[src/rtl/uart_byte_rx.sv]
`timescale 1ns/1ps
// uart_byte_rx: 8N1 UART receiver using 16x oversampling from a phase accumulator.
// Good frames raise a one-cycle byte strobe; a low stop bit raises a one-cycle error strobe.
module uart_byte_rx #(
  parameter int CLK_FREQ = 100_000_000,
  parameter int ACC_W    = 32
) (
  input  logic        clk,
  input  logic        reset,
  input  logic [19:0] speed,
  input  logic        rx,
  output logic [7:0]  rx_data,
  output logic        rx_valid,
  output logic        rx_busy,
  output logic        frame_err
);

  typedef enum logic [2:0] {IDLE, START, DATA, STOP, BREAK} rxState_t;

  rxState_t         state_q;
  logic             rxMeta_q;
  logic             rxSync_q;
  logic             rxPrev_q;
  logic [19:0]      spd_q;
  logic [ACC_W-1:0] acc_q;
  logic [ACC_W-1:0] accSum_d;
  logic [ACC_W-1:0] accNext_d;
  logic             tick_d;
  logic [3:0]       tickCnt_q;
  logic [2:0]       bitCnt_q;
  logic [7:0]       shift_q;

  // Two-flop synchronizer plus one delayed copy for falling-edge detection.
  always_ff @(posedge clk or posedge reset) begin
    if (reset) begin
      rxMeta_q <= 1'b1;
      rxSync_q <= 1'b1;
      rxPrev_q <= 1'b1;
    end else begin
      rxMeta_q <= rx;
      rxSync_q <= rxMeta_q;
      rxPrev_q <= rxSync_q;
    end
  end

  // Each clock adds 16*baud; every CLK_FREQ wrap is one oversample tick.
  always_comb begin
    accSum_d  = acc_q + ACC_W'({spd_q, 4'b0000});
    tick_d    = (accSum_d >= ACC_W'(CLK_FREQ));
    accNext_d = accSum_d;
    if (tick_d) begin
      accNext_d = accSum_d - ACC_W'(CLK_FREQ);
    end
  end

  always_ff @(posedge clk or posedge reset) begin
    if (reset) begin
      state_q   <= IDLE;
      spd_q     <= '0;
      acc_q     <= '0;
      tickCnt_q <= '0;
      bitCnt_q  <= '0;
      shift_q   <= '0;
      rx_data   <= '0;
      rx_valid  <= 1'b0;
      rx_busy   <= 1'b0;
      frame_err <= 1'b0;
    end else begin
      rx_valid  <= 1'b0;
      frame_err <= 1'b0;
      if (state_q != IDLE) begin
        acc_q <= accNext_d;
      end
      case (state_q)
        IDLE: begin
          if (rxPrev_q && !rxSync_q) begin
            state_q   <= START;
            tickCnt_q <= '0;
            acc_q     <= '0;
            spd_q     <= speed;
            rx_busy   <= 1'b1;
          end
        end
        START: begin
          if (tick_d) begin
            if (tickCnt_q == 4'd7) begin
              // A line that is high again at mid start bit was only a glitch.
              if (rxSync_q) begin
                state_q <= IDLE;
                rx_busy <= 1'b0;
              end else begin
                state_q   <= DATA;
                tickCnt_q <= '0;
                bitCnt_q  <= '0;
              end
            end else begin
              tickCnt_q <= tickCnt_q + 4'd1;
            end
          end
        end
        DATA: begin
          if (tick_d) begin
            if (tickCnt_q == 4'd15) begin
              shift_q[bitCnt_q] <= rxSync_q;
              tickCnt_q         <= '0;
              bitCnt_q          <= bitCnt_q + 3'd1;
              if (bitCnt_q == 3'd7) begin
                state_q <= STOP;
              end
            end else begin
              tickCnt_q <= tickCnt_q + 4'd1;
            end
          end
        end
        STOP: begin
          if (tick_d) begin
            if (tickCnt_q == 4'd15) begin
              tickCnt_q <= '0;
              // Leaving at mid stop bit lets a gapless next start edge be seen.
              if (rxSync_q) begin
                rx_data  <= shift_q;
                rx_valid <= 1'b1;
                rx_busy  <= 1'b0;
                state_q  <= IDLE;
              end else begin
                frame_err <= 1'b1;
                state_q   <= BREAK;
              end
            end else begin
              tickCnt_q <= tickCnt_q + 4'd1;
            end
          end
        end
        BREAK: begin
          if (rxSync_q) begin
            state_q <= IDLE;
            rx_busy <= 1'b0;
          end
        end
        default: begin
          state_q <= IDLE;
          rx_busy <= 1'b0;
        end
      endcase
    end
  end

endmodule

[config.mk]
export PLATFORM = ihp-sg13g2
export DESIGN_NAME = uart_byte_rx
export DESIGN_NICKNAME = d
export VERILOG_FILES = /design/src/rtl/uart_byte_rx.sv
export SDC_FILE = /design/constraint.sdc
export NUM_CORES = 1
export LEC_CHECK = 0
export BUFFER_PORTS_ARGS = -buffer_cell sg13g2_buf_2
export CORE_ASPECT_RATIO = 1.1
export CORE_MARGIN = 20
export CORE_UTILIZATION = 50
export DETAILED_ROUTE_END_ITERATION = 6
export HOLD_SLACK_MARGIN = 0.03
export PLACE_DENSITY = 0.69
export SYNTH_ARGS = -nofsm -noshare
export SYNTH_HDL_FRONTEND = slang
export SYNTH_SLANG_ARGS = --single-unit
[constraint.sdc]
create_clock -name clk -period 3 [get_ports clk]
set_clock_uncertainty 0.1 [all_clocks]
set_input_delay 0.6 -clock clk [delete_from_list [all_inputs] [get_ports clk]]
set_output_delay 0.6 -clock clk [all_outputs]
set_load 0.005 [all_outputs]
==> results of run 1 <==
## metrics by stage
step	utilization (%)	hold WS, ps	instance area (sq um)	setup slack [ps]
floorplan	-	83.6	10400	246
global placement	52.4	85.8	10600	116
detailed placement	52.4	85.3	10600	-1.69
CTS	56.3	93.2	11300	8.67
global route	57.4	100	11600	-65.4
finish	57.4	92.8	11600	204
## area by class of cell
type                       instances  share of cell area, %
clock buffer                      17                   6.47
inverter                          21                  0.988
multi-input combinational        545                   50.0
sequential                        80                   33.9
timing repair buffer             125                   8.64
## path summary, 6_finish.rpt
check,from,endpoint,slack [ps]
setup / recovery,acc_q[19],acc_q[22],200
hold / removal,rxMeta_q,rxSync_q,90
setup reg to reg,acc_q[19],acc_q[22],200
hold reg to reg,rxMeta_q,rxSync_q,90
max in group asynchronous,reset,rx_data[3],1560
min in group asynchronous,reset,spd_q[14],610
## repair_timing
item | 4_1_cts | 5_1_grt
endpoints found under the setup margin | 2 | 39
resized for setup | 0 | 13
setup buffers | 3 | 21
pin swaps | 2 | 15
## sequential cells by signal, indices dropped and copies added, names as in the netlist
| signal | cells |
|---|---|
| acc_q | 28 |
| spd_q | 20 |
| rx_data | 8 |
| shift_q | 8 |
| tickCnt_q | 4 |
| bitCnt_q | 3 |
| state_q | 3 |
| frame_err | 1 |
| rxMeta_q | 1 |
| rxPrev_q | 1 |
| rxSync_q | 1 |
| rx_busy | 1 |
| rx_valid | 1 |
## worst reg2reg max path: cells and delay by family, from the launching register on
family	cells	stage delay (ps)
AND/OR/NAND/NOR	5	980
AO/OA/AOI/OAI	4	680
XOR/XNOR	2	410
flip-flops	1	230
multiplexers	1	190
buffers and inverters	1	120
## metal layers
metal | up-vias | share of wire (%) | global-route usage [%]
Metal3 | 179 | 42 | 11.4
Metal5 | - | 0 | 0
Metal4 | 0 | 5.3 | 0.188
Metal1 | 2684 | - | -
Metal2 | 2401 | 53 | 20.5
## cells in the mapped netlist, drive strengths merged, types with 13 or more instances
master,instances
a21oi,41
a221oi,18
and2,14
buf,62
dfrbpq,80
inv,21
mux2,46
nand2,75
nand2b,17
nand3,23
nor2,54
nor2b,13
nor3,24
nor4,15
o21ai,81
or2,22
xnor2,34
## cell families (layout without fill, tap and decap cells)
logic type / after synthesis / in the layout
simple gates: 289 / 289
compound gates: 164 / 164
buf+inv: 83 / 163
flops: 80 / 80
xor+xnor: 46 / 46
mux: 46 / 46
## layout by cell type, fill, tap and decap left out, drive strengths merged, types with 13 or more instances in the layout
cell / count
nor4: 15
xnor2: 34
a221oi: 18
nand2: 75
nor2: 54
nor3: 24
nor2b: 13
and2: 14
o21ai: 81
buf: 142
mux2: 46
nand3: 23
inv: 21
or2: 22
dfrbpq: 80
a21oi: 41
nand2b: 17
==> metrics.md, run 1 <==
| Metric | Value |
|---|---|
| Post-synthesis sequential area ratio | between 30% and 40% |
| Synthesized area | 10400 sq um |
| Detailed-route via count | 5264 |
| Post-synthesis cell type count | 35 |
| Die Height | roughly 190 um |
| Crit-path slowest cell | xor2_1 |
| CP max stage delay | 270 ps |
| Largest net degree at the start of global routing | 17 |
| Final hold viol count | 0 |
| Final period utilization | 93.2% |
| Outcome | finished with violations |
| Clk buf depth | 2 |
| Xor/xnor share of the synthesized area | 6.44% |
| CTS Hold Buffers Added | 0 |
| Ys flop type | dfrbpq_1 |
| Fillers | 1098 |
| Post-synthesis compound-gate area fraction | 16.0% |
| Worst path required time | 3080 ps |
| Final setup fails | 0 |
| Grt ovf | 0 |
| Die area | 33900 sq um |
| GPL Wtd Cong | 0.474 |
| Area of the multi-input gates | just under 6000 sq um |
| # Taps | 0 |
| Max-cap viol count | 0 |
| Drt first-iter violations | 363 |
| Critical path class | flip-flop to flip-flop |
| Fin nets | 813 |
| Hold Path Cell Cnt | 0 |
| Core ar. | 20200 sq um |
| Largest family of logic cells by synthesized area | simple AND/OR/NAND/NOR gates |
| Syn_nets | 731 |
| R2R depth | 13 |
| Final setup TNS | 0 ps |
| Routed length on Metal4 | between 1 and 1.5 mm |
| Yosys warns | 1 |
| Die X | 177 um |
| Crit path launch type | flip-flop |
| DR vias/cell | 6.68 |
| Synth area leader | dfrbpq_1 |
| Clk slew on worst S/H paths | 30 ps |
| DP Cell Count | 747 |
| Average size of a mapped cell | 14.7 sq um |
| Fmax | 358 MHz |
| Max-fanout violation count | 1 |
| Synth top area share | 37.8% |
| Top post-synthesis cells by area | dfrbpq_1 38%, mux2_1 8.0%, o21ai_1 7.1% |
| Hold Path Class | flip-flop to flip-flop |
| Count of final max-slew check failures | 0 |
| Final wirelength | 19.4 mm |
| WL Metal2 | 10.3 mm |
| I/O pins | 34 |
| Pre-Repair DR Iteration Count | 4 |
| Failing checks | fanout limit |
| # diodes | 0 |
| Critical Path Sink Type | flip-flop |
| Row cnt | 39 |
| Number of routed nets with antenna violations | 0 |
| H-tree levels | 4 |
| Relative slew slack | between 80 and 90% |
| Crit-path cells | xor2_1 -> nand4_1 -> or3_1 -> and3_1 -> buf_1 -> a221oi_1 -> xnor2_1 -> or4_1 -> o21ai_1 -> a221oi_1 -> nor4_2 -> mux2_1 -> a21o_1 |
| Wire per inst | 24.7 um |
| Post-detail-place hpwl | 14.6 mm |
| Vias in the first global route | between 5k and 6k |
| Drc violations | 0 |
| Clock Tree Root | buf_8 |
| TritonCTS clock tree | done |
| Synthesized flop and latch total | 80 |
| Worst Path Arrival | between 2000 and 3000 ps |
| Initial antenna violation count | 0 |
| Least-Margin Pin Slew | 364 ps |
| GRT Util Overall | about 7.8% |
| Buffers plus inverters on the worst setup path | 1 |
| Layout Area Growth over Synthesis | 11.6% |
| Max Fanout on Critical Path | 6 |
| Delay-heaviest family, CP | simple AND/OR/NAND/NOR gates |
| Post-synthesis mux area share | 8.05% |
| Post-Synthesis Cells | 708 |
| Metal3 WL | 8.10 mm |
| WP depth | 13 |
| Num Clock Sinks | 80 |
| Initial Utilization | 51.4% |
| Clock Latency Late Sink | ~310 ps |
| PortBufs | 33 |
| Post-route minimum period | 2800 ps |
| Area of all sequential standard cells | 3920 sq um |
| Layout Cells excl Fill | ~790 |
| Share of post-route cells with drive strength above 1 | 9.64% |
| Crit-path most repeated cell | a221oi_1 |
| CTS Buf Count | 17 |
| Post-synthesis simple-gate area fraction | 24.8% |
| First-pass GRT wire length | 30.9 mm |
Power of run 1 is left out: the tool's default activity adds up to more than one toggle a clock period on the data nets, which glitch-free logic cannot reach.
==> run 2: changes to the inputs <==
Settings changed: SETUP_SLACK_MARGIN from default to 0.4.
Clock period 3 ns to 2.6 ns, I/O delays scaled along.
==> run 2 against run 1 <==
Effect of this change:
- the run ends with fanout limit, setup timing unresolved
- worst setup slack got worse by 390 ps
- register-to-register slack got worse by 390 ps
- utilization rose by 7.3 points
- critical path depth rose by 6
- worst hold slack improved by 9.6 ps
- flip-flop and latch count did not move
- non-clock buffer count rose by 159
- sequential share of layout area fell by 3.8 points
- fmax rose by 0.31%
- first-iteration DRC count rose by 11%
- final cell count rose by 20%
- critical endpoint is now shift_q[6]
- largest cell class unchanged
==> metrics.md, run 2 (same netlist as run 1, synthesis figures left out) <==
| Metric | Value |
|---|---|
| Outcome | finished with violations |
| Failing checks | fanout limit, setup timing |
| Layout Cells excl Fill | approximately 950 |
| Largest net degree at the start of global routing | 17 |
| CTS Buf Count | 17 |
| Relative slew slack | 82.7% |
| Post-route setup slack | -187 ps |
| Area of the multi-input gates | 5950 sq um |
| Max FFs per register | 28 |
| Count of final max-slew check failures | 0 |
| Number of routed nets with antenna violations | 0 |
| Placed cell areas | 11500 sq um |
| Initial Utilization | around 50% |
| Initial antenna violation count | 0 |
| Drt first-iter violations | 404 |
| PortBufs | 33 |
| H-tree levels | 4 |
| Row cnt | 39 |
| Most frequent cells in the layout | 213 x buf_1, 81 x o21ai_1, 74 x dfrbpq_1 |
| Critical Path Sink Type | flip-flop |
| Hold Path Class | flip-flop to flip-flop |
| Crit path launch type | flip-flop |
| Die Height | approximately 190 um |
| GPL Wtd Cong | 0.494 |
| Most common cell after layout, fill and taps aside | buf_1 |
| Pre-Repair DR Iteration Count | 5 |
| RSZ-0062 raised after global routing | true |
| Routed length on Metal4 | 1.26 mm |
| Post-route minimum period | between 2000 and 3000 ps |
| Num Clock Sinks | 80 |
| Final wirelength | roughly 22 mm |
| Clk slew on worst S/H paths | ~30 ps |
| Worst Path Arrival | 2870 ps |
| Clk buf depth | 2 |
| Max Fanout on Critical Path | 4 |
| Fin area | 13000 sq um |
| Largest register by flop count | acc_q |
| Max-cap viol count | 0 |
| DP Cell Count | approximately 860 |
| Final hold viol count | 0 |
| Detailed-route via count | 5950 |
| WL Metal2 | 12.2 mm |
| Die X | 177 um |
| Clock Latency Late Sink | approximately 300 ps |
| Drc violations | 0 |
| Die area | 33900 sq um |
| Wire per inst | between 20 and 25 um |
| Core ar. | 20200 sq um |
| Post-detail-place hpwl | 16.0 mm |
| Fillers | around 1.1k |
| Worst path required time | roughly 2700 ps |
| Grt ovf | 0 |
| Least-Margin Pin Slew | 435 ps |
| Clock Tree Root | buf_8 |
| # Taps | 0 |
| Top flop regs | acc_q x28, spd_q x20 |
| Fin nets | 972 |
| Final setup fails | 48 |
| Metal3 WL | 8.42 mm |
| Layout Area Growth over Synthesis | 25.8% |
| Area of all sequential standard cells | 3930 sq um |
| First-pass GRT wire length | 34.8 mm |
| CTS Hold Buffers Added | 0 |
| Critical path class | flip-flop to flip-flop |
| Share of post-route cells with drive strength above 1 | 15.3% |
| Fmax | 359 MHz |
| GRT Util Overall | 8.67% |
| Final period utilization | 107% |
| Max-fanout violation count | 1 |
| DR vias/cell | approximately 6.3 |
| I/O pins | 34 |
| TritonCTS clock tree | done |
| Final setup TNS | -5540 ps |
| # diodes | 0 |
| Vias in the first global route | between 5k and 6k |
run 2: cell count changes in the layout (fill, tap and decap cells not counted), moves of 5 or more:
cell	change
nor2_2	+5
nor2_1	-5
buf_2	+24
a21oi_1	-8
buf_8	+6
buf_1	+128
nand2_2	+8
dfrbpq_2	+5
dfrbpq_1	-5
nand2_1	-8
a21oi_2	+8
run 2: path summary, 6_finish.rpt:
kind	from	end	slack [ps]	cells after the start
setup / recovery	spd_q[0]	shift_q[6]	-190	19
hold / removal	rxMeta_q	rxSync_q	100	0
setup reg to reg	spd_q[0]	shift_q[6]	-190	19
hold reg to reg	rxMeta_q	rxSync_q	100	0
max in group asynchronous	reset	state_q[1]	1370	5
min in group asynchronous	reset	spd_q[19]	400	2
run 2: repair_timing:
action | CTS | global route
hold endpoints to repair | 0 | 0
setup buffers | 49 | 20
pin swaps | 34 | 36
gates resized for setup | 41 | 21
endpoints found under the setup margin | 53 | 54
gates cloned | 0 | 0
run 2: through the flow:
step	setup WS, ps	hold WS, ps	utilization (%)
4_1_cts	-33.7	103	63.4
3_3_place_gp	-41.1	87.0	57.0
3_5_place_dp	-168	88.3	57.0
6_report	-187	102	64.7
5_1_grt	-414	107	64.7
2_1_floorplan	-79.2	83.6	-
run 2: area by class of cell:
type                            count  share of cell area, %
Timing Repair Buffer              284                   17.6
Inverter                           21                  0.890
Clock buffer                       17                   5.74
Multi-Input combinational cell    545                   45.6
Sequential cell                    80                   30.1
run 2: metal layers:
metal	track usage [%]	vias up	part of all wire [%]
Metal5	0	-	0.16
Metal4	0.295	5	5.8
Metal3	11.9	249	38
Metal2	24.0	2680	56
Metal1	-	3016	-
run 2: critical path: stages (launching register included):
cell and delay [ps]:
dfrbpq_2 180, nand2_2 70, o21ai_1 140, buf_1 100, a221oi_1 90, buf_2 130
buf_1 80, buf_1 70, or3_1 160, and3_1 100, a221oi_1 220, mux2_1 230
nor4_2 140, buf_2 120, a21oi_2 80, buf_4 100, nor4_2 130, and2_2 170
nand3b_1 110, mux2_1 160
Power of run 2 is left out for the same reason.
==> run 3: changes to the inputs <==
Settings changed: ABC_AREA from default to 1, PLACE_DENSITY 0.69 to 0.7, SKIP_CTS_REPAIR_TIMING from default to 1.
==> run 3 against run 2 <==
Effect of this change:
- the run still ends with fanout limit, setup timing unresolved
- first-iteration DRC count fell by 39%
- die area fell by 12%
- via count fell by 22%
- area after synthesis fell by 15%
- final cell count fell by 10%
- sequential share of layout area rose by 6.5 points
- worst setup slack got worse by 310 ps
- critical path depth rose by 14
- largest cell class unchanged
- highest routed layer unchanged
==> metrics.md, run 3 <==
| Metric | Value |
|---|---|
| PortBufs | 33 |
| Final period utilization | 119% |
| Count leader, synth | nand2_1 |
| Crit path launch type | flip-flop |
| Clock Tree Root | buf_4 |
| Clock Latency Late Sink | 340 ps |
| Share of post-route cells with drive strength above 1 | 16.5% |
| Final hold slack | 93.5 ps |
| Max-fanout violation count | 1 |
| Top post-synthesis cells by area | dfrbpq_1 44%, nand2_1 13%, o21ai_1 5.5% |
| Synthesized area | 8850 sq um |
| Yosys warns | 1 |
| Failing checks | fanout limit, setup timing |
| Final setup fails | 53 |
| Final setup TNS | -22900 ps |
| Clk slew on worst S/H paths | about 30 ps |
| Most common cell after layout, fill and taps aside | buf_1 |
| Crit-path most repeated cell | nand2_2 |
| Wire per inst | 18.5 um |
| First-pass GRT wire length | 25.7 mm |
| # diodes | 0 |
| Fmax | 323 MHz |
| DP Cell Count | between 800 and 900 |
| Layout Area Growth over Synthesis | 21.0% |
| DP Worst Slack | -474 ps |
| Max Fanout on Critical Path | 7 |
| R2R depth | 33 |
| Worst Path Arrival | ~3200 ps |
| Metal3 WL | 5.92 mm |
| Worst path required time | approximately 2700 ps |
| Drc violations | 0 |
| I/O pins | 34 |
| CP max stage delay | 190 ps |
| Post-Synthesis Cells | between 600 and 700 |
| Die area | 30000 sq um |
| Initial antenna violation count | 0 |
| Syn_nets | 675 |
| Hold Path Class | flip-flop to flip-flop |
| Critical Path Sink Type | flip-flop |
| Outcome | finished with violations |
| Post-synth top cells | 157 x nand2_1, 87 x inv_1, 80 x dfrbpq_1 |
| TritonCTS clock tree | done |
| Synthesized flop and latch total | 80 |
| Row cnt | 36 |
| Routed length on Metal4 | 632 um |
| Number of routed nets with antenna violations | 0 |
| Final wirelength | 15.7 mm |
| # Taps | 0 |
| Initial Utilization | 51.5% |
| Max FFs per register | 28 |
| Post-route minimum period | between 3000 and 4000 ps |
| Fillers | between 900 and 1k |
| Post-detail-place hpwl | 12.0 mm |
| Average size of a mapped cell | around 14 sq um |
| Synth area leader | dfrbpq_1 |
| Most frequent cells in the layout | 149 x buf_1, 134 x nand2_1, 84 x inv_1 |
| Largest register by flop count | acc_q |
| Critical path class | flip-flop to flip-flop |
| Hold Path Cell Cnt | 0 |
| Detailed-route via count | 4626 |
| Crit-path slowest cell | dfrbpq_2 |
| Drt first-iter violations | 248 |
| Pre-Repair DR Iteration Count | 4 |
| GRT Util Overall | 7.23% |
| DR vias/cell | 5.45 |
| Clk buf depth | 2 |
| Num Clock Sinks | 80 |
| Least-Margin Pin Slew | 265 ps |
| Die Height | 180 um |
| Max-cap viol count | 0 |
| Largest net degree at the start of global routing | 17 |
| H-tree levels | 4 |
| Layout Cells excl Fill | 849 |
| Grt ovf | 0 |
| Fin nets | ~870 |
| Top flop regs | acc_q x28, spd_q x20 |
| RSZ-0062 raised after global routing | true |
| Post-route setup slack | -497 ps |
| Post-synthesis cell type count | 30 |
| Core ar. | 17200 sq um |
| Vias in the first global route | approximately 4.6k |
| Die X | 167 um |
| Count of final max-slew check failures | 0 |
| Relative slew slack | 89.4% |
| WL Metal2 | roughly 9 mm |
| Post-synthesis sequential area ratio | 44.3% |
| GPL Wtd Cong | 0.493 |
| Final hold viol count | 0 |
| Ys flop type | dfrbpq_1 |
| CTS Buf Count | 17 |
| Synth top area share | 44.3% |
==> run 3: layout make-up <==
cell class                      count  area [sq um]  share of cell area [%]
Timing Repair Buffer              196          1570                    14.6
Multi-Input combinational cell    466          4320                    40.3
Clock buffer                       17           392                    3.66
Inverter                           90           508                    4.74
Sequential cell                    80          3920                    36.6
==> run 3: path summary, 6_finish.rpt <==
kind	from	end	slack, ps
max	acc_q[4]	tickCnt_q[3]	-500
max reg2reg	acc_q[4]	tickCnt_q[3]	-500
max in group asynchronous	reset	acc_q[5]	1390
min in group asynchronous	reset	spd_q[18]	350
min reg2reg	rxMeta_q	rxSync_q	90
min	rxMeta_q	rxSync_q	90
==> run 3: routing by layer <==
metal / part of all wire, % / GRT usage (%) / vias up
Metal1: - / - / 2533
Metal2: 58 / 20.0 / 1992
Metal3: 38 / 10.2 / 99
Metal4: 4.0 / 0.156 / 2
Metal5: 0.013 / 0 / -
==> run 3: worst max-delay path, delay by kind of cell (launching register included) <==
family	cells	cell delay, ps
flops	1	190
compound gates	1	140
buf+inv	3	270
simple gates	29	2260
==> run 3: cells by family after synthesis <==
logic type	synth area share, %
multiplexers	2.66
buffers and inverters	8.18
flip-flops	44.3
AO/OA/AOI/OAI	9.53
XOR/XNOR	2.95
AND/OR/NAND/NOR	32.4
==> run 3: through the flow <==
step	instance area, sq um	utilization [%]
3_5_place_dp	9940	57.9
5_1_grt	10700	62.4
3_3_place_gp	9940	57.9
6_report	10700	62.4
2_1_floorplan	8890	-
4_1_cts	10300	60.1
Power of run 3 is left out for the same reason.
